[src/rtl/ws2812b_meter_pkg.sv]
// Shared widths, scaler FSM encodings and sample helpers for the WS2812B VU meter pipeline.
package ws2812b_meter_pkg;

  localparam int SAMPLE_W    = 16;
  localparam int LEVEL_W     = 15;
  localparam int LED_COUNT_W = 16;
  localparam int PROD_W      = LEVEL_W + LED_COUNT_W;

  typedef enum logic [1:0] {
    SCL_STATE_IDLE = 2'd0,
    SCL_STATE_MUL  = 2'd1,
    SCL_STATE_DONE = 2'd2
  } sclState_t;

  // -32768 has no positive counterpart in 16 bits, so it saturates to full scale.
  function automatic logic [LEVEL_W-1:0] absSat(input logic signed [SAMPLE_W-1:0] s);
    logic [SAMPLE_W-1:0] negS;
    negS = SAMPLE_W'(-s);
    if (!s[SAMPLE_W-1]) return s[LEVEL_W-1:0];
    if (negS[SAMPLE_W-1]) return {LEVEL_W{1'b1}};
    return negS[LEVEL_W-1:0];
  endfunction

  function automatic logic [LEVEL_W-1:0] maxLevel(input logic [LEVEL_W-1:0] x,
                                                  input logic [LEVEL_W-1:0] y);
    return (x > y) ? x : y;
  endfunction

endpackage

[src/rtl/seq_mult_15x16.sv]
// Shift-add multiplier: consumes one multiplier bit per cycle, 16 cycles per 15x16 product.
module seq_mult_15x16
  import ws2812b_meter_pkg::*;
(
  input  logic                   clk,
  input  logic                   reset,
  input  logic                   start,
  input  logic [LEVEL_W-1:0]     a,
  input  logic [LED_COUNT_W-1:0] b,
  output logic                   done,
  output logic [PROD_W-1:0]      product
);

  logic [PROD_W-1:0]      acc;
  logic [PROD_W-1:0]      mcand;
  logic [LED_COUNT_W-1:0] mplier;
  logic [3:0]             bitIdx;
  logic                   running;

  always_ff @(posedge clk) begin
    // NOTE: sequential state uses non-blocking assignments so every flop sees pre-edge values.
    if (reset) begin
      acc     <= '0;
      mcand   <= '0;
      mplier  <= '0;
      bitIdx  <= '0;
      running <= 1'b0;
    end else if (start) begin
      acc     <= '0;
      mcand   <= {{(PROD_W-LEVEL_W){1'b0}}, a};
      mplier  <= b;
      bitIdx  <= '0;
      running <= 1'b1;
    end else if (running) begin
      if (mplier[0]) acc <= acc + mcand;
      mcand  <= mcand << 1;
      mplier <= mplier >> 1;
      bitIdx <= bitIdx + 4'd1;
      if (bitIdx == 4'd15) running <= 1'b0;
    end
  end

  // High during the final step; product is complete from the next cycle on.
  assign done    = running && (bitIdx == 4'd15);
  assign product = acc;

endmodule

[src/rtl/vu_level_calc.sv]
// VU level front end: windowed absolute peak, linear decay, and scaling of the held
// level to an LED count through a sequential multiplier.
module vu_level_calc
  import ws2812b_meter_pkg::*;
#(
  parameter int                 DELAY          = 1,
  parameter int                 WINDOW_SAMPLES = 1024,
  parameter logic [LEVEL_W-1:0] DECAY_STEP     = 15'd512
) (
  input  logic                       clk,
  input  logic                       reset,
  input  logic                       sample_valid,
  input  logic signed [SAMPLE_W-1:0] sample,
  input  logic [LED_COUNT_W-1:0]     maxCount,
  output logic [LED_COUNT_W-1:0]     onCount,
  output logic                       onCount_valid,
  output logic [LEVEL_W-1:0]         level,
  output logic                       busy
);

  localparam int CNT_W = (WINDOW_SAMPLES > 1) ? $clog2(WINDOW_SAMPLES) : 1;
  localparam logic [CNT_W-1:0] LAST_IDX = CNT_W'(WINDOW_SAMPLES - 1);
  // DELAY is a simulation-only hook; this RTL adds no delays, so it only gates legality.
  localparam bit PARAMS_OK = (WINDOW_SAMPLES >= 1) && (DELAY >= 0);

  logic [CNT_W-1:0]   sampleCnt;
  logic [LEVEL_W-1:0] peak;
  logic [LEVEL_W-1:0] mag;
  logic [LEVEL_W-1:0] winPeak;
  logic [LEVEL_W-1:0] decayed;
  logic [LEVEL_W-1:0] newLevel;
  logic [LEVEL_W-1:0] pendLevel;
  logic [LEVEL_W-1:0] mulA;
  logic               pending;
  logic               windowEnd;
  logic               resultAvail;
  logic               mulStart;
  logic               mulDone;
  logic [PROD_W-1:0]  product;
  logic               unusedProductLo;
  sclState_t          state;

  always_comb begin
    // NOTE: every always_comb output gets a default first so no path can infer a latch.
    decayed = '0;
    if (level > DECAY_STEP) decayed = level - DECAY_STEP;
    mag         = absSat(sample);
    winPeak     = maxLevel(peak, mag);
    newLevel    = maxLevel(winPeak, decayed);
    windowEnd   = PARAMS_OK && sample_valid && (sampleCnt == LAST_IDX);
    resultAvail = windowEnd || pending;
    // A fresh window result is newer than anything parked in the pending register.
    mulA        = windowEnd ? newLevel : pendLevel;
    mulStart    = resultAvail && ((state == SCL_STATE_IDLE) || (state == SCL_STATE_DONE));
  end

  always_ff @(posedge clk) begin
    if (reset) begin
      sampleCnt <= '0;
      peak      <= '0;
      level     <= '0;
    end else if (sample_valid) begin
      if (windowEnd) begin
        sampleCnt <= '0;
        peak      <= '0;
        level     <= newLevel;
      end else begin
        sampleCnt <= sampleCnt + CNT_W'(1);
        peak      <= winPeak;
      end
    end
  end

  always_ff @(posedge clk) begin
    if (reset) begin
      state         <= SCL_STATE_IDLE;
      busy          <= 1'b0;
      pending       <= 1'b0;
      pendLevel     <= '0;
      onCount       <= '0;
      onCount_valid <= 1'b0;
    end else begin
      onCount_valid <= 1'b0;
      case (state)
        SCL_STATE_IDLE: begin
          if (resultAvail) begin
            state   <= SCL_STATE_MUL;
            busy    <= 1'b1;
            pending <= 1'b0;
          end
        end
        SCL_STATE_MUL: begin
          // Only the newest result is kept; older unconsumed ones are dropped.
          if (windowEnd) begin
            pending   <= 1'b1;
            pendLevel <= newLevel;
          end
          if (mulDone) begin
            state <= SCL_STATE_DONE;
            busy  <= 1'b0;
          end
        end
        SCL_STATE_DONE: begin
          onCount       <= product[PROD_W-1 -: LED_COUNT_W];
          onCount_valid <= 1'b1;
          if (resultAvail) begin
            state   <= SCL_STATE_MUL;
            busy    <= 1'b1;
            pending <= 1'b0;
          end else begin
            state <= SCL_STATE_IDLE;
          end
        end
        default: begin
          state <= SCL_STATE_IDLE;
          busy  <= 1'b0;
        end
      endcase
    end
  end

  seq_mult_15x16 uMult (
    .clk     (clk),
    .reset   (reset),
    .start   (mulStart),
    .a       (mulA),
    .b       (maxCount),
    .done    (mulDone),
    .product (product)
  );

  assign unusedProductLo = ^product[PROD_W-LED_COUNT_W-1:0];

endmodule

[config.mk]
export PLATFORM = asap7
export DESIGN_NAME = vu_level_calc
export DESIGN_NICKNAME = d
export VERILOG_FILES = /design/src/rtl/ws2812b_meter_pkg.sv /design/src/rtl/seq_mult_15x16.sv /design/src/rtl/vu_level_calc.sv
export SDC_FILE = /design/constraint.sdc
export NUM_CORES = 1
export LEC_CHECK = 0
export ABC_AREA = 1
export BUFFER_PORTS_ARGS = -buffer_cell BUFx2_ASAP7_75t_R
export CAP_MARGIN = 20
export CORE_ASPECT_RATIO = 1.75
export CORE_MARGIN = 1.2
export CORE_UTILIZATION = 53
export CORNER = TC
export CTS_CLUSTER_DIAMETER = 30
export DETAILED_ROUTE_END_ITERATION = 10
export PLACE_DENSITY = 0.82
export SYNTH_ARGS = -nofsm -noshare
export SYNTH_HDL_FRONTEND = slang
export SYNTH_SLANG_ARGS = --single-unit
[constraint.sdc]
# times in ps, capacitances in fF
create_clock -name clk -period 1469 [get_ports clk]
set_clock_uncertainty 10 [all_clocks]
set_input_delay 146.9 -clock clk [delete_from_list [all_inputs] [get_ports clk]]
set_output_delay 146.9 -clock clk [all_outputs]
set_load 5 [all_outputs]
## Yosys cells after proc, flatten, opt, wreduce, memory -nomap -nowiden

Cells that the tools add are included.

| word-level totals | value |
|---|---|
| bits in registers | 159 |
| input port bits | 35 |
| output and inout bits | 33 |
| word-level logic and storage cells | 76 |

| operators by class | value |
|---|---|
| add/subtract/negate cells | 5 |
| magnitude comparators | 3 |
| equal/unequal tests | 8 |
| multiplexer cells | 30 |
| reduce and logical (&&, ||, !) cells | 15 |

Operator list:

| operator | number |
|---|---|
| $mux W15 | 11 |
| $mux W16 | 2 |
| $add A31 B31 Y31 | 1 |
| $gt A15 B15 Y1 | 2 |
| $neg A16 Y16 | 1 |
| $gt A15 B10 Y1 const B | 1 |
| $sub A15 B10 Y15 const B | 1 |
| $mux W1 | 11 |
| $add A10 B1 Y10 const B | 1 |
| $eq A10 B10 Y1 const B | 1 |
| $mux W10 | 1 |
| $reduce_and A2 Y1 | 4 |
| $ne A2 B2 Y1 const B | 3 |
| $pmux W2 S3 | 1 |
| $add A4 B1 Y4 const B | 1 |
| $eq A4 B4 Y1 const B | 1 |
| $mux W2 | 2 |
| $pmux W1 S2 | 2 |
| $reduce_bool A2 Y1 | 2 |
| $reduce_or A2 Y1 | 2 |
| $logic_and A1 B1 Y1 | 3 |
| $reduce_and A3 Y1 | 1 |
| $eq A2 B1 Y1 const B | 1 |
| $eq A2 B2 Y1 const B | 1 |
| other kinds (3) | 4 |

## Logic depth before layout (Yosys ltp)

Gate-level depths: netlist (run 1).

| logic depth | value |
|---|---|
| depth in word-level cells | 11 |
| gate-level depth with buffers | 30 |
| mapped depth without buffers | 27 |

## Modules after synthesis

Synthesis (run 1) repeated with hierarchy kept, for this count alone.

| second synthesis, totals | value |
|---|---|
| cell total of the unflattened synthesis | 1611 |
| area, all modules | 189.569 µm² |

By module, submodules not included:

| module | times used | cells each | area each (µm²) | seq. area each (µm²) |
|---|---|---|---|---|
| vu_level_calc | 1 | 843 | 96.884 | 22.162 |
| seq_mult_15x16 | 1 | 768 | 92.685 | 24.203 |

## Worst setup path before layout (run 1)

No wires, ideal clock.

| timing | value |
|---|---|
| path type | input to register |
| from | in sample[0] |
| to | reg level[4] |
| setup time | 21.5 ps |
| data arrival time | 714.4 ps |
| required time | 1437.5 ps |
| slack | 723.2 ps |
| cell stages on the path | 27 |
| path buffers | 4 |
| path through | BUFx6f > NOR2x2 > NAND2x2 > NOR2x2 > AOI21x1 > OAI21x1 > NAND2x1 > XOR2x2 > NAND2x1 > NOR2x1 > NAND2x1 > NOR2x1 > OAI21x1 > BUFx4f > NAND2x1 > AOI21x1 > NOR2x1 > NAND2x1 > NOR2x1 > NAND2x1 > NOR2x1 > AOI21x1 > BUFx6f > BUFx12f > OAI21x1 > AO21x1 > AOI21x1 |

| on the way | value |
|---|---|
| longest elaborated chain between the ends | 9 |
| elaborated cells between the ends (all ways) | 11 |
| classes of those cells | 1 x add/sub; 2 x order compare; 8 x mux |

RTL lines:

| item | RTL line | RTL |
|---|---|---|
| start: declaration | vu_level_calc.sv:13 | `input logic signed [SAMPLE_W-1:0] sample,` |
| $neg A16 Y16 | ws2812b_meter_pkg.sv:18 | `negS = SAMPLE_W'(-s);` |
| $mux W1 (2 in a row) | ws2812b_meter_pkg.sv:20 | `if (negS[SAMPLE_W-1]) return {LEVEL_W{1'b1}};` |
| $mux W15 | ws2812b_meter_pkg.sv:21 | `return negS[LEVEL_W-1:0];` |
| $mux W15 * | ws2812b_meter_pkg.sv:20 |  |
| $gt A15 B15 Y1 | ws2812b_meter_pkg.sv:26 | `return (x > y) ? x : y;` |
| $mux W15 * | ws2812b_meter_pkg.sv:26 |  |
| $gt A15 B15 Y1 | ws2812b_meter_pkg.sv:26 |  |
| $mux W15 * | ws2812b_meter_pkg.sv:26 |  |
| end signal: assignment | vu_level_calc.sv:66 | `level <= newLevel;` |
| end: declaration | vu_level_calc.sv:17 | `output logic [LEVEL_W-1:0] level,` |

Every way passes the cells marked *; elsewhere a longest branch is shown, timed or not. The select of a mux whose other input is x is not followed.
A chain may end at the register's enable or synchronous reset.

## Final worst setup path (run 1)

| timing | value |
|---|---|
| from | in sample[0] |
| to | reg level[10] |

The elaborated chain is that of the path after synthesis.

==> tab_implementation.tex, run 1 <==
\begin{tabular}{lr}
\hline
Metric & Value \\
\hline
\multicolumn{2}{l}{\textbf{Timing}} \\
Min cycle time layout & 844 ps \\
Max-slew violation count & 0 \\
Final setup violation count & 0 \\
Setup tns final & 0 ps \\
Maximum achievable frequency & 1180 MHz \\
Post-layout worst setup margin & 625 ps \\
Worst slew slack as a fraction of its limit & 44.8\% \\
Setup repair after global routing missed its margin & no \\
Slew at the pin with the worst max-slew slack & 177 ps \\
Final Cycle Share & 57.5\% \\
Number of hold violations in the final report & 0 \\
\multicolumn{2}{l}{\textbf{Place}} \\
Post-placement setup slack & 559 ps \\
Half-perimeter wire length of the detailed placement result & 2370 um \\
Port Buffer Count & 67 \\
Global placer's final weighted congestion & 0.571 \\
Placed cell count & 1,662 \\
\multicolumn{2}{l}{\textbf{Setup path}} \\
Delay of the slowest critical-path stage & 57 ps \\
Crit-path most repeated cell & NAND2x1\_ASAP7\_75t\_R \\
Required time worst endpoint & 1512 ps \\
Cell with the largest stage delay on the worst path & NAND2x2\_ASAP7\_75t\_R \\
Class of the most critical setup path & in2reg \\
Critical path launch point type & input pin \\
Biggest fanout along the worst timing path & 38 \\
Critical Path Sink Type & flop \\
Worst Path Arrival & 887 ps \\
Cell type group with the largest total delay on the critical path & simple AND/OR/NAND/NOR gates \\
Number of buffers and inverters on the critical path & 4 \\
\multicolumn{2}{l}{\textbf{Synthesis}} \\
Share of flip-flops with an asynchronous set or reset after synthesis & 0\% \\
Fraction of the yosys area taken by sequential cells & 27.6\% \\
Most common flop cell mapped by yosys & DFFHQNx1\_ASAP7\_75t\_R \\
Most area-hungry cell type in the Yosys netlist & DFFHQNx1\_ASAP7\_75t\_R \\
Post-synthesis area per instance & 0.114 um\^{}2 \\
Top cells by instance count after synthesis & INVx1\_ASAP7\_75t\_R (230), NAND2x1\_ASAP7\_75t\_R (188), DFFHQNx1\_ASAP7\_75t\_R (159), NOR2x1\_ASAP7\_75t\_R (128), OAI21x1\_ASAP7\_75t\_R (113) \\
Post-synthesis instance area & 168 um\^{}2 \\
Yosys reg bits & 159 \\
Count of synthesis-stage warnings from yosys & 1 \\
Number of instances in the synthesized netlist & 1,476 \\
Distinct cell type count of the synthesized netlist & 39 \\
Most repeated cell in the gate-level netlist after synthesis & INVx1\_ASAP7\_75t\_R \\
Area share of the leading cell type in the synthesized netlist & 27.6\% \\
Top area cells in the synthesized netlist & DFFHQNx1\_ASAP7\_75t\_R (28\%), NAND2x1\_ASAP7\_75t\_R (9.8\%), OAI21x1\_ASAP7\_75t\_R (7.8\%) \\
Total nets after synthesis & 1,512 \\
\multicolumn{2}{l}{\textbf{Floorplanning}} \\
Die area & 411 um\^{}2 \\
Horizontal die dimension & 15.9 um \\
CORE AREA & 311 um\^{}2 \\
Die Y & 25.9 um \\
Number of top-level pins & 68 \\
Starting density of the core & 54.0\% \\
Floorplan row count & 86 \\
\multicolumn{2}{l}{\textbf{Layout}} \\
Diode insertion count for antenna repair & 0 \\
Final layout net count & 1,545 \\
Final Instance Count excl. Fillers & 1,694 \\
Area of all sequential standard cells & 46.4 um\^{}2 \\
Area delta synth->final & 8.15\% \\
Fraction of layout cells with a size suffix above 1 & 27.0\% \\
Footprint of the multi-input gates & 106 um\^{}2 \\
Filler cell count in the final layout & 1,603 \\
\multicolumn{2}{l}{\textbf{Clock tree}} \\
Setup fix buffers added after clock tree synthesis & 0 \\
Insertion delay of the later-clocked pin in the worst-skew pair & 80 ps \\
Clock sink count & 159 \\
Total of hold buffers inserted after clock tree synthesis & 0 \\
Number of H-tree levels & 4 \\
Worst-path clk slew & 14 ps \\
Clock tree from TritonCTS & built \\
Number of buffers added by the clock tree synthesis step & 17 \\
Root cell of the clock tree & BUFx8\_ASAP7\_75t\_R \\
Post-CTS sizing & 0 \\
Worst-case clock buffer depth & 2 \\
\multicolumn{2}{l}{\textbf{Drt}} \\
DR vias/cell & 6.85 \\
DRC Markers & 0 \\
Remaining antenna violation count after routing & 0 \\
Mean routed wirelength per cell & 1.81 um \\
Number of DRC markers in iteration 0 & 262 \\
Overall via count from detail\_route & 11,608 \\
Detailed-route wire length & 3070 um \\
Detailed-routing iteration count for the pre-antenna-repair pass & 4 \\
\multicolumn{2}{l}{\textbf{Power}} \\
Leakage Power & 175 nW \\
Cell area power density & 1830 mW/mm\^{}2 \\
Power Total & 0.332 mW \\
Maximum ir drop on the vdd rail & 1.03 mV \\
\multicolumn{2}{l}{\textbf{Worst hold path}} \\
Class of the tightest hold or removal check & reg2reg \\
\multicolumn{2}{l}{\textbf{Global route}} \\
Pin count of the biggest net entering global routing & 63 \\
Number of global-route vias before repair & 11,395 \\
Total routing resource utilization after global routing & 9.43\% \\
First-pass GRT wire length & 5140 um \\
Overflow left after global routing & 0 \\
\multicolumn{2}{l}{\textbf{Status}} \\
Run status & finished clean \\
\multicolumn{2}{l}{\textbf{Flow run}} \\
Max-cap check violation count & 0 \\
\hline
\end{tabular}
-- per-layer routing --
| layer | wire, um | track usage, % | up-vias | share of wire (%) |
|---|---|---|---|---|
| M5 | 88 | 2.82 | 0 | 2.9 |
| M7 | 0 | 0 | - | 0 |
| M4 | 191 | 2.32 | 66 | 6.2 |
| M3 | 1810 | 22.8 | 398 | 59 |
| M2 | 985 | 17.1 | 6323 | 32 |
| M1 | - | - | 4821 | - |
| M6 | 0 | 0 | 0 | 0 |
-- through the flow --
stage / util, % / hold slack (ps) / cell area, um^2
after CTS: 58.4 / 42.5 / 182
after global routing: 58.4 / 44.4 / 182
after detailed placement: 55.8 / 42.4 / 173
after global placement: 55.8 / 42.5 / 173
final: 58.4 / 42.6 / 182
after floorplan: - / 40.5 / 168
-- layout make-up --
| cell class | instances | area share, % |
|---|---|---|
| sequential | 159 | 25.5 |
| clock inverter | 15 | 1.54 |
| multi-input combinational | 1019 | 58.3 |
| inverter | 234 | 5.69 |
| clock buffer | 17 | 2.92 |
| tap | 172 | 2.76 |
| timing repair buffer | 78 | 3.22 |
-- report_power, final --
part | total (mW) | internal (mW) | switching, mW | leakage [nW]
Sequential | 0.132 | 0.131 | 0.00160 | 34.9
Combinational | 0.0522 | 0.0185 | 0.0336 | 129
Clock | 0.147 | 0.0831 | 0.0642 | 10.3
Total | 0.332 | 0.232 | 0.0993 | 175
-- cell families (layout without fill, tap and decap cells) --
kind of cell	after synthesis	count (layout)	synth area share [%]
XOR/XNOR	64	64	6.11
adder cells (fa/ha/maj)	3	3	0.278
flip-flops	159	159	27.6
AND/OR/NAND/NOR	511	511	28.2
AO/OA/AOI/OAI	441	441	28.5
buffers and inverters	298	344	9.30
-- cell usage in the layout (no fill, tap or decap), types with 67 or more instances in the layout --
cell type / Yosys / routed
AND2x2_ASAP7_75t_R: 96 / 96
OAI21x1_ASAP7_75t_R: 113 / 113
AOI21x1_ASAP7_75t_R: 83 / 83
NOR2x1_ASAP7_75t_R: 128 / 128
DFFHQNx1_ASAP7_75t_R: 159 / 159
BUFx2_ASAP7_75t_R: 53 / 67
NAND2x1_ASAP7_75t_R: 188 / 188
INVx1_ASAP7_75t_R: 230 / 229
AO21x1_ASAP7_75t_R: 100 / 100
OA21x2_ASAP7_75t_R: 76 / 76
-- flip-flops by register name, summed over array words and instances, names as in the netlist, 10 cells and up --
signal and flops:
uMult.mplier 16, uMult.product 31, uMult.mcand 31, peak 15, onCount 16, level 15
sampleCnt 10, pendLevel 15
-- final timing paths --
check                            start                     endpoint  slack, ps  depth (start not counted)
max                          sample[0]       level[10]$_SDFFE_PP0P_        625                         25
min              level[1]$_SDFFE_PP0P_        level[1]$_SDFFE_PP0P_         43                          1
max reg2reg  sampleCnt[0]$_SDFFE_PP0P_  uMult.mcand[9]$_SDFFE_PP0P_        722                         16
min reg2reg      level[1]$_SDFFE_PP0P_        level[1]$_SDFFE_PP0P_         43                          1
No activity file was read; power rests on OpenSTA's default activity.
==> run 2, diff against run 1 <==
==> constraint.sdc (replaced) <==
# times in ps, capacitances in fF
create_clock -name clk -period 810 [get_ports clk]
set_clock_uncertainty 10 [all_clocks]
set_input_delay 81 -clock clk [delete_from_list [all_inputs] [get_ports clk]]
set_output_delay 81 -clock clk [all_outputs]
set_load 5 [all_outputs]
==> run 2 against run 1 <==
Compared with the run above:
- die area is the same
- sequential cell count is the same
- wire length shrank 2.1%
- largest power group unchanged
- first-iteration DRC count shrank 7.3%
- critical path type unchanged
==> tab_implementation.tex, run 2 (synthesis results as in run 1) <==
\begin{tabular}{lr}
\hline
Metric & Value \\
\hline
\multicolumn{2}{l}{\textbf{Timing}} \\
Number of hold violations in the final report & 0 (unchanged) \\
Worst slew slack as a fraction of its limit & 19.7\% (-25 points) \\
Setup repair after global routing missed its margin & no \\
Final setup violation count & 0 (unchanged) \\
Min cycle time layout & 691 ps \\
Setup tns final & 0 ps (unchanged) \\
Max-slew violation count & 0 (unchanged) \\
Final Cycle Share & 85.3\% \\
Maximum achievable frequency & 1450 MHz \\
Slew at the pin with the worst max-slew slack & 257 ps (+80.5 ps) \\
\multicolumn{2}{l}{\textbf{Layout}} \\
Commonest cells after routing, fill and taps aside & INVx1\_ASAP7\_75t\_R (229), NAND2x1\_ASAP7\_75t\_R (188), DFFHQNx1\_ASAP7\_75t\_R (159) \\
Share of the core filled with cells & 59.1\% (+0.72 points) \\
Final layout net count & 1,548 (+0.19\%) \\
Area delta synth->final & 9.48\% \\
Final Instance Count excl. Fillers & 1,697 (+0.18\%) \\
Fraction of layout cells with a size suffix above 1 & 27.1\% (+0.14 points) \\
Finished Cell Area & 184 um\^{}2 (+1.2\%) \\
Diode insertion count for antenna repair & 0 (unchanged) \\
Most common cell after layout, fill and taps aside & INVx1\_ASAP7\_75t\_R \\
Filler cell count in the final layout & 1,591 (-0.75\%) \\
\multicolumn{2}{l}{\textbf{Place}} \\
Placed Instance Area & 174 um\^{}2 (+0.29\%) \\
Global placer's final weighted congestion & 0.566 (-1.0\%) \\
Half-perimeter wire length of the detailed placement result & 2340 um (-1.5\%) \\
Placed cell count & 1,665 (+0.18\%) \\
Port Buffer Count & 67 (unchanged) \\
\multicolumn{2}{l}{\textbf{Clock tree}} \\
Insertion delay of the later-clocked pin in the worst-skew pair & 84 ps (+4 ps) \\
Worst-path clk slew & 14 ps (about the same) \\
Total of hold buffers inserted after clock tree synthesis & 0 (unchanged) \\
Post-CTS sizing & 0 (unchanged) \\
Worst-case clock buffer depth & 2 (unchanged) \\
Setup fix buffers added after clock tree synthesis & 0 (unchanged) \\
Clock tree from TritonCTS & built \\
Number of H-tree levels & 4 (unchanged) \\
Clock sink count & 159 (unchanged) \\
Number of buffers added by the clock tree synthesis step & 17 (unchanged) \\
Root cell of the clock tree & BUFx8\_ASAP7\_75t\_R \\
\multicolumn{2}{l}{\textbf{Drt}} \\
Routed wire length on M3 & 1770 um (-2.1\%) \\
Routed wl M4 & 196 um (+2.6\%) \\
Overall via count from detail\_route & 11,449 (-1.4\%) \\
Detailed-routing iteration count for the pre-antenna-repair pass & 4 (unchanged) \\
Mean routed wirelength per cell & 1.77 um (-2.3\%) \\
Remaining antenna violation count after routing & 0 (unchanged) \\
Detailed-route wire length & 3010 um (-2.1\%) \\
Number of DRC markers in iteration 0 & 243 (-7.3\%) \\
DR vias/cell & 6.75 (-1.5\%) \\
DRC Markers & 0 (unchanged) \\
Routed M2 length & 963 um (-2.2\%) \\
\multicolumn{2}{l}{\textbf{Floorplanning}} \\
Die Y & 25.9 um (unchanged) \\
Starting density of the core & 54.0\% (unchanged) \\
Die area & 411 um\^{}2 (unchanged) \\
Number of top-level pins & 68 (unchanged) \\
Horizontal die dimension & 15.9 um (unchanged) \\
Floorplan row count & 86 (unchanged) \\
CORE AREA & 311 um\^{}2 (unchanged) \\
\multicolumn{2}{l}{\textbf{Power}} \\
Leakage Power & 179 nW (+2.8\%) \\
Maximum ir drop on the vdd rail & 1.85 mV (+80\%) \\
Cell area power density & 3670 mW/mm\^{}2 (+100\%) \\
\multicolumn{2}{l}{\textbf{Global route}} \\
M2 track demand over resource in global routing & 16.7\% (-0.40 points) \\
Most congested layer reported by global routing & M3 \\
Global Route M3 Usage & 22.2\% (-0.62 points) \\
First-pass GRT wire length & 5010 um (-2.6\%) \\
M4 Use GR & 2.47\% (+0.15 points) \\
Number of global-route vias before repair & 11,307 (-0.77\%) \\
Pin count of the biggest net entering global routing & 64 (+1.6\%) \\
Total routing resource utilization after global routing & 9.16\% (-0.26 points) \\
Overflow left after global routing & 0 (unchanged) \\
\multicolumn{2}{l}{\textbf{Status}} \\
Run status & finished clean \\
\multicolumn{2}{l}{\textbf{Setup path}} \\
Critical Path Sink Type & flop \\
Biggest fanout along the worst timing path & 38 (unchanged) \\
Delay of the slowest critical-path stage & 47 ps (-10 ps) \\
Required time worst endpoint & 859 ps (-652 ps) \\
Worst Path Arrival & 740 ps (-146 ps) \\
Cell with the largest stage delay on the worst path & NAND2x2\_ASAP7\_75t\_R \\
Critical path launch point type & input pin \\
Class of the most critical setup path & in2reg \\
\multicolumn{2}{l}{\textbf{Flow run}} \\
Max-cap check violation count & 0 (unchanged) \\
\multicolumn{2}{l}{\textbf{Worst hold path}} \\
Class of the tightest hold or removal check & in2reg \\
\hline
\end{tabular}
[run 2: worst max-delay path: cells and delay by family]
kind | cells | cell delay, ps
AOI/OAI and AO/OA | 7 | 129
buffers and inverters | 5 | 140
and+or+nand+nor | 15 | 374
[run 2: where the power goes]
group | leakage (nW) | switching, mW | internal (mW)
clock | 14.1 | 0.116 | 0.223
sequential | 34.9 | 0.00287 | 0.237
combinational | 131 | 0.0606 | 0.0342
total | 179 | 0.180 | 0.494
[run 2: per-layer routing]
layer | vias up | part of all wire, %
M3 | 353 | 59
M2 | 6215 | 32
M1 | 4827 | -
M5 | 0 | 2.6
M6 | 0 | 0
M7 | - | 0
M4 | 54 | 6.5
[run 2: cell type report]
type | instances | area, um^2 | area share (%)
multi-input cells | 1019 | 106 | 57.6
clock inverters | 8 | 1.79 | 0.976
clock buffers | 24 | 8.05 | 4.38
repair buffers | 81 | 6.34 | 3.45
well taps | 172 | 5.02 | 2.73
inverters | 234 | 10.3 | 5.62
flip-flops and latches | 159 | 46.4 | 25.2
[run 2: final timing paths]
kind                                   from                             end  slack (ps)  depth (start not counted)
setup / recovery                  sample[9]       pendLevel[2]$_SDFFE_PP0P_         119                         27
hold / removal                  maxCount[0]    uMult.mplier[0]$_SDFFE_PP0P_          14                          2
setup reg to reg  sampleCnt[0]$_SDFFE_PP0P_  uMult.product[11]$_SDFFE_PP0P_         210                         15
hold reg to reg       level[0]$_SDFFE_PP0P_           level[0]$_SDFFE_PP0P_          43                          1
[run 2: through the flow]
stage               total power, mW  hold WS [ps]  worst slack (ps)
finish                        0.674          14.3               119
global route                  0.688          9.71              92.7
CTS                           0.676          10.1               125
detailed placement            0.342          42.6              43.8
global placement              0.340          42.0              54.2
floorplan                     0.332          40.5               130
==> run 3, diff against run 2 <==
--- a/config.mk
+++ b/config.mk
@@ -14,7 +14,9 @@
 export CORNER = TC
 export CTS_CLUSTER_DIAMETER = 30
 export DETAILED_ROUTE_END_ITERATION = 10
-export PLACE_DENSITY = 0.82
+export PLACE_DENSITY = 0.81
 export SYNTH_ARGS = -nofsm -noshare
 export SYNTH_HDL_FRONTEND = slang
+export SYNTH_HIERARCHICAL = 1
+export SYNTH_MINIMUM_KEEP_SIZE = 0
 export SYNTH_SLANG_ARGS = --single-unit
==> run 3 against run 2 <==
Compared with the run above:
- register-to-register slack worse by 52 ps
- worst setup slack worse by 60 ps
- global-route usage is 0.62 points higher
- final area is 11% higher
- non-clock buffer count is 1 higher
- via count is 13% higher
- die area is 11% higher
- critical path depth stayed put
- critical endpoint is now uMult/mcand[8]$_SDFFE_PP0P_
==> tab_implementation.tex, run 3 <==
\begin{tabular}{lr}
\hline
Metric & Value \\
\hline
\multicolumn{2}{l}{\textbf{Synthesis}} \\
Most common flop cell mapped by yosys & DFFHQNx1\_ASAP7\_75t\_R \\
Share of flip-flops with an asynchronous set or reset after synthesis & 0\% (unchanged) \\
Number of instances in the synthesized netlist & 1,611 (+9.1\%) \\
Distinct cell type count of the synthesized netlist & 40 (+2.6\%) \\
Top cells by instance count after synthesis & INVx1\_ASAP7\_75t\_R (242), NAND2x1\_ASAP7\_75t\_R (200), DFFHQNx1\_ASAP7\_75t\_R (159), OAI21x1\_ASAP7\_75t\_R (143), AOI21x1\_ASAP7\_75t\_R (141) \\
Fraction of the yosys area taken by sequential cells & 24.5\% (-3.2 points) \\
Most repeated cell in the gate-level netlist after synthesis & INVx1\_ASAP7\_75t\_R \\
Count of synthesis-stage warnings from yosys & 33 (+32) \\
Post-synthesis area per instance & 0.118 um\^{}2 (+3.4\%) \\
Most area-hungry cell type in the Yosys netlist & DFFHQNx1\_ASAP7\_75t\_R \\
Total nets after synthesis & 1,647 (+8.9\%) \\
Yosys reg bits & 159 (unchanged) \\
Top area cells in the synthesized netlist & DFFHQNx1\_ASAP7\_75t\_R (24\%), NAND2x1\_ASAP7\_75t\_R (9.2\%), OAI21x1\_ASAP7\_75t\_R (8.8\%) \\
Area share of the leading cell type in the synthesized netlist & 24.5\% (-3.2 points) \\
Post-synthesis instance area & 190 um\^{}2 (+13\%) \\
\multicolumn{2}{l}{\textbf{Clock tree}} \\
Clock tree from TritonCTS & built \\
Worst-case clock buffer depth & 2 (unchanged) \\
Insertion delay of the later-clocked pin in the worst-skew pair & 82 ps (-2 ps) \\
Clock sink count & 159 (unchanged) \\
Worst-path clk slew & 14 ps (about the same) \\
Setup fix buffers added after clock tree synthesis & 0 (unchanged) \\
Number of H-tree levels & 4 (unchanged) \\
Root cell of the clock tree & BUFx8\_ASAP7\_75t\_R \\
Post-CTS sizing & 0 (unchanged) \\
Total of hold buffers inserted after clock tree synthesis & 0 (unchanged) \\
Number of buffers added by the clock tree synthesis step & 17 (unchanged) \\
\multicolumn{2}{l}{\textbf{Power}} \\
Cell area power density & 3310 mW/mm\^{}2 (-9.7\%) \\
Maximum ir drop on the vdd rail & 2.03 mV (+9.8\%) \\
Leakage Power & 188 nW (+5.0\%) \\
Power Total & 0.677 mW (+0.47\%) \\
\multicolumn{2}{l}{\textbf{Global route}} \\
First-pass GRT wire length & 5940 um (+19\%) \\
Number of global-route vias before repair & 12,677 (+12\%) \\
Total routing resource utilization after global routing & 9.78\% (+0.62 points) \\
Overflow left after global routing & 0 (unchanged) \\
Pin count of the biggest net entering global routing & 47 (-27\%) \\
\multicolumn{2}{l}{\textbf{Setup path}} \\
Class of the most critical setup path & in2reg \\
Cell with the largest stage delay on the worst path & AOI21x1\_ASAP7\_75t\_R \\
Worst reg2reg path startpoint & peak[14]\$\_SDFFE\_PP0P\_ \\
Critical Path Sink Type & flop \\
Required time worst endpoint & 867 ps (+7 ps) \\
Stages on worst setup path & 27 (unchanged) \\
Biggest fanout along the worst timing path & 15 (-61\%) \\
Crit Reg-Reg Endpoint & uMult/mcand[8]\$\_SDFFE\_PP0P\_ \\
Delay of the slowest critical-path stage & 72 ps (+25 ps) \\
R2R setup slack & 158 ps (-52 ps) \\
Beginning of the critical path & sample[0] \\
Number of buffers and inverters on the critical path & 3 (-2) \\
Crit-path most repeated cell & NAND2x1\_ASAP7\_75t\_R \\
Worst Path Arrival & 808 ps (+68 ps) \\
Depth of the worst register-to-register path & 22 (+7) \\
End point of the critical path & uMult/mcand[8]\$\_SDFFE\_PP0P\_ \\
Critical path launch point type & input pin \\
Cell type group with the largest total delay on the critical path & simple AND/OR/NAND/NOR gates \\
\multicolumn{2}{l}{\textbf{Layout}} \\
Commonest cells after routing, fill and taps aside & INVx1\_ASAP7\_75t\_R (241), NAND2x1\_ASAP7\_75t\_R (200), DFFHQNx1\_ASAP7\_75t\_R (159) \\
Final Instance Count excl. Fillers & 1,841 (+8.5\%) \\
Final layout net count & 1,680 (+8.5\%) \\
Finished Cell Area & 204 um\^{}2 (+11\%) \\
Filler cell count in the final layout & 1,735 (+9.1\%) \\
Area of all sequential standard cells & 46.4 um\^{}2 (unchanged) \\
Footprint of the multi-input gates & 126 um\^{}2 (+19\%) \\
Most common cell after layout, fill and taps aside & INVx1\_ASAP7\_75t\_R \\
Area delta synth->final & 7.88\% \\
Diode insertion count for antenna repair & 0 (unchanged) \\
Fraction of layout cells with a size suffix above 1 & 26.0\% (-1.1 points) \\
\multicolumn{2}{l}{\textbf{Place}} \\
Placed cell count & 1,809 (+8.6\%) \\
Half-perimeter wire length of the detailed placement result & 2910 um (+24\%) \\
Placed Instance Area & 195 um\^{}2 (+12\%) \\
Port Buffer Count & 67 (unchanged) \\
Global placer's final weighted congestion & 0.610 (+7.9\%) \\
Post-placement setup slack & -7.21 ps (-51.0 ps) \\
\multicolumn{2}{l}{\textbf{Timing}} \\
Maximum achievable frequency & 1330 MHz (-8.0\%) \\
Worst slew slack as a fraction of its limit & 23.7\% (+4.0 points) \\
Setup repair after global routing missed its margin & no \\
Max-slew violation count & 0 (unchanged) \\
Final Cycle Share & 92.8\% (+7.5 points) \\
Number of hold violations in the final report & 0 (unchanged) \\
Final setup violation count & 0 (unchanged) \\
Min cycle time layout & 752 ps (+60.4 ps) \\
Post-layout worst setup margin & 58.5 ps (-60.4 ps) \\
Setup tns final & 0 ps (unchanged) \\
Slew at the pin with the worst max-slew slack & 244 ps (-12.8 ps) \\
\multicolumn{2}{l}{\textbf{Floorplanning}} \\
Starting density of the core & 53.7\% (-0.26 points) \\
CORE AREA & 353 um\^{}2 (+13\%) \\
Die Y & 27.4 um (+5.7\%) \\
Horizontal die dimension & 16.7 um (+5.3\%) \\
Die area & 458 um\^{}2 (+11\%) \\
Floorplan row count & 92 (+7.0\%) \\
Number of top-level pins & 68 (unchanged) \\
\multicolumn{2}{l}{\textbf{Drt}} \\
Routed wire length on M3 & 2210 um (+25\%) \\
Overall via count from detail\_route & 12,928 (+13\%) \\
Remaining antenna violation count after routing & 0 (unchanged) \\
Routed M2 length & 1140 um (+19\%) \\
Detailed-route wire length & 3650 um (+21\%) \\
DR vias/cell & 7.02 (+4.1\%) \\
Number of DRC markers in iteration 0 & 200 (-18\%) \\
Routed wl M4 & 166 um (-15\%) \\
Detailed-routing iteration count for the pre-antenna-repair pass & 4 (unchanged) \\
DRC Markers & 0 (unchanged) \\
Mean routed wirelength per cell & 1.98 um (+12\%) \\
\multicolumn{2}{l}{\textbf{Status}} \\
Run status & finished clean \\
\multicolumn{2}{l}{\textbf{Flow run}} \\
Max-cap check violation count & 0 (unchanged) \\
\multicolumn{2}{l}{\textbf{Worst hold path}} \\
Class of the tightest hold or removal check & in2reg \\
\hline
\end{tabular}
[run 3: cell count changes after synthesis, moves of 12 or more]
cell / previous run / this run
AO21x1_ASAP7_75t_R: 100 / 65
NOR2x2_ASAP7_75t_R: 6 / 21
AND3x1_ASAP7_75t_R: 35 / 18
OAI21x1_ASAP7_75t_R: 113 / 143
OR3x1_ASAP7_75t_R: 21 / 8
OA21x2_ASAP7_75t_R: 76 / 53
NAND2x1_ASAP7_75t_R: 188 / 200
AND2x2_ASAP7_75t_R: 96 / 78
NAND2x2_ASAP7_75t_R: 6 / 40
NAND3x1_ASAP7_75t_R: 15 / 36
AOI21x1_ASAP7_75t_R: 83 / 141
OA211x2_ASAP7_75t_R: 41 / 29
AO22x1_ASAP7_75t_R: 8 / 28
INVx1_ASAP7_75t_R: 230 / 242
[run 3: report_power, final]
group	leakage [nW]	switching, mW	internal (mW)
clock	13.1	0.117	0.203
sequential	34.9	0.00301	0.237
combinational	140	0.0744	0.0428
total	188	0.194	0.482
[run 3: cells by family after synthesis]
logic type / count (synthesis) / share of synthesized area (%)
buffers and inverters: 313 / 8.84
and+or+nand+nor: 568 / 30.5
AOI/OAI and AO/OA: 488 / 29.1
adders and majority gates: 1 / 0.108
xor gates and xnor gates: 82 / 6.99
DFF: 159 / 24.5
[run 3: routing by layer]
metal  track usage [%]  part of all wire (%)  vias up
M7                   0                     0        -
M6                   0                     0        0
M5                3.00                   3.5        0
M4                1.65                   4.6      102
M3                24.6                    61      444
M2                17.1                    31     7117
M1                   -                     -     5265
[run 3: final cells by class]
| class | instances | share of cell area (%) |
|---|---|---|
| multi-input combinational | 1139 | 61.8 |
| sequential | 159 | 22.7 |
| inverter | 245 | 5.27 |
| clock buffer | 22 | 3.55 |
| timing repair buffer | 82 | 3.09 |
| tap | 184 | 2.62 |
| clock inverter | 10 | 0.970 |
[run 3: stage by stage]
step           util [%]  hold slack [ps]
3_5_place_dp       55.3             54.9
6_report           58.0             21.3
3_3_place_gp       55.3             54.2
2_1_floorplan         -             52.6
5_1_grt            58.0             17.1
4_1_cts            58.0             16.7
[run 3: how the worst min path moves through the flow]
stage                                          start                          to  cells past startpoint
final                                   sample_valid   sampleCnt[0]$_SDFFE_PP0P_                      2
after CTS                               sample_valid   sampleCnt[0]$_SDFFE_PP0P_                      2
after global routing                    sample_valid   sampleCnt[0]$_SDFFE_PP0P_                      2
after global placement    pendLevel[12]$_SDFFE_PP0P_  pendLevel[12]$_SDFFE_PP0P_                      2
after detailed placement   pendLevel[9]$_SDFFE_PP0P_   pendLevel[9]$_SDFFE_PP0P_                      2
after floorplan           pendLevel[10]$_SDFFE_PP0P_  pendLevel[10]$_SDFFE_PP0P_                      2
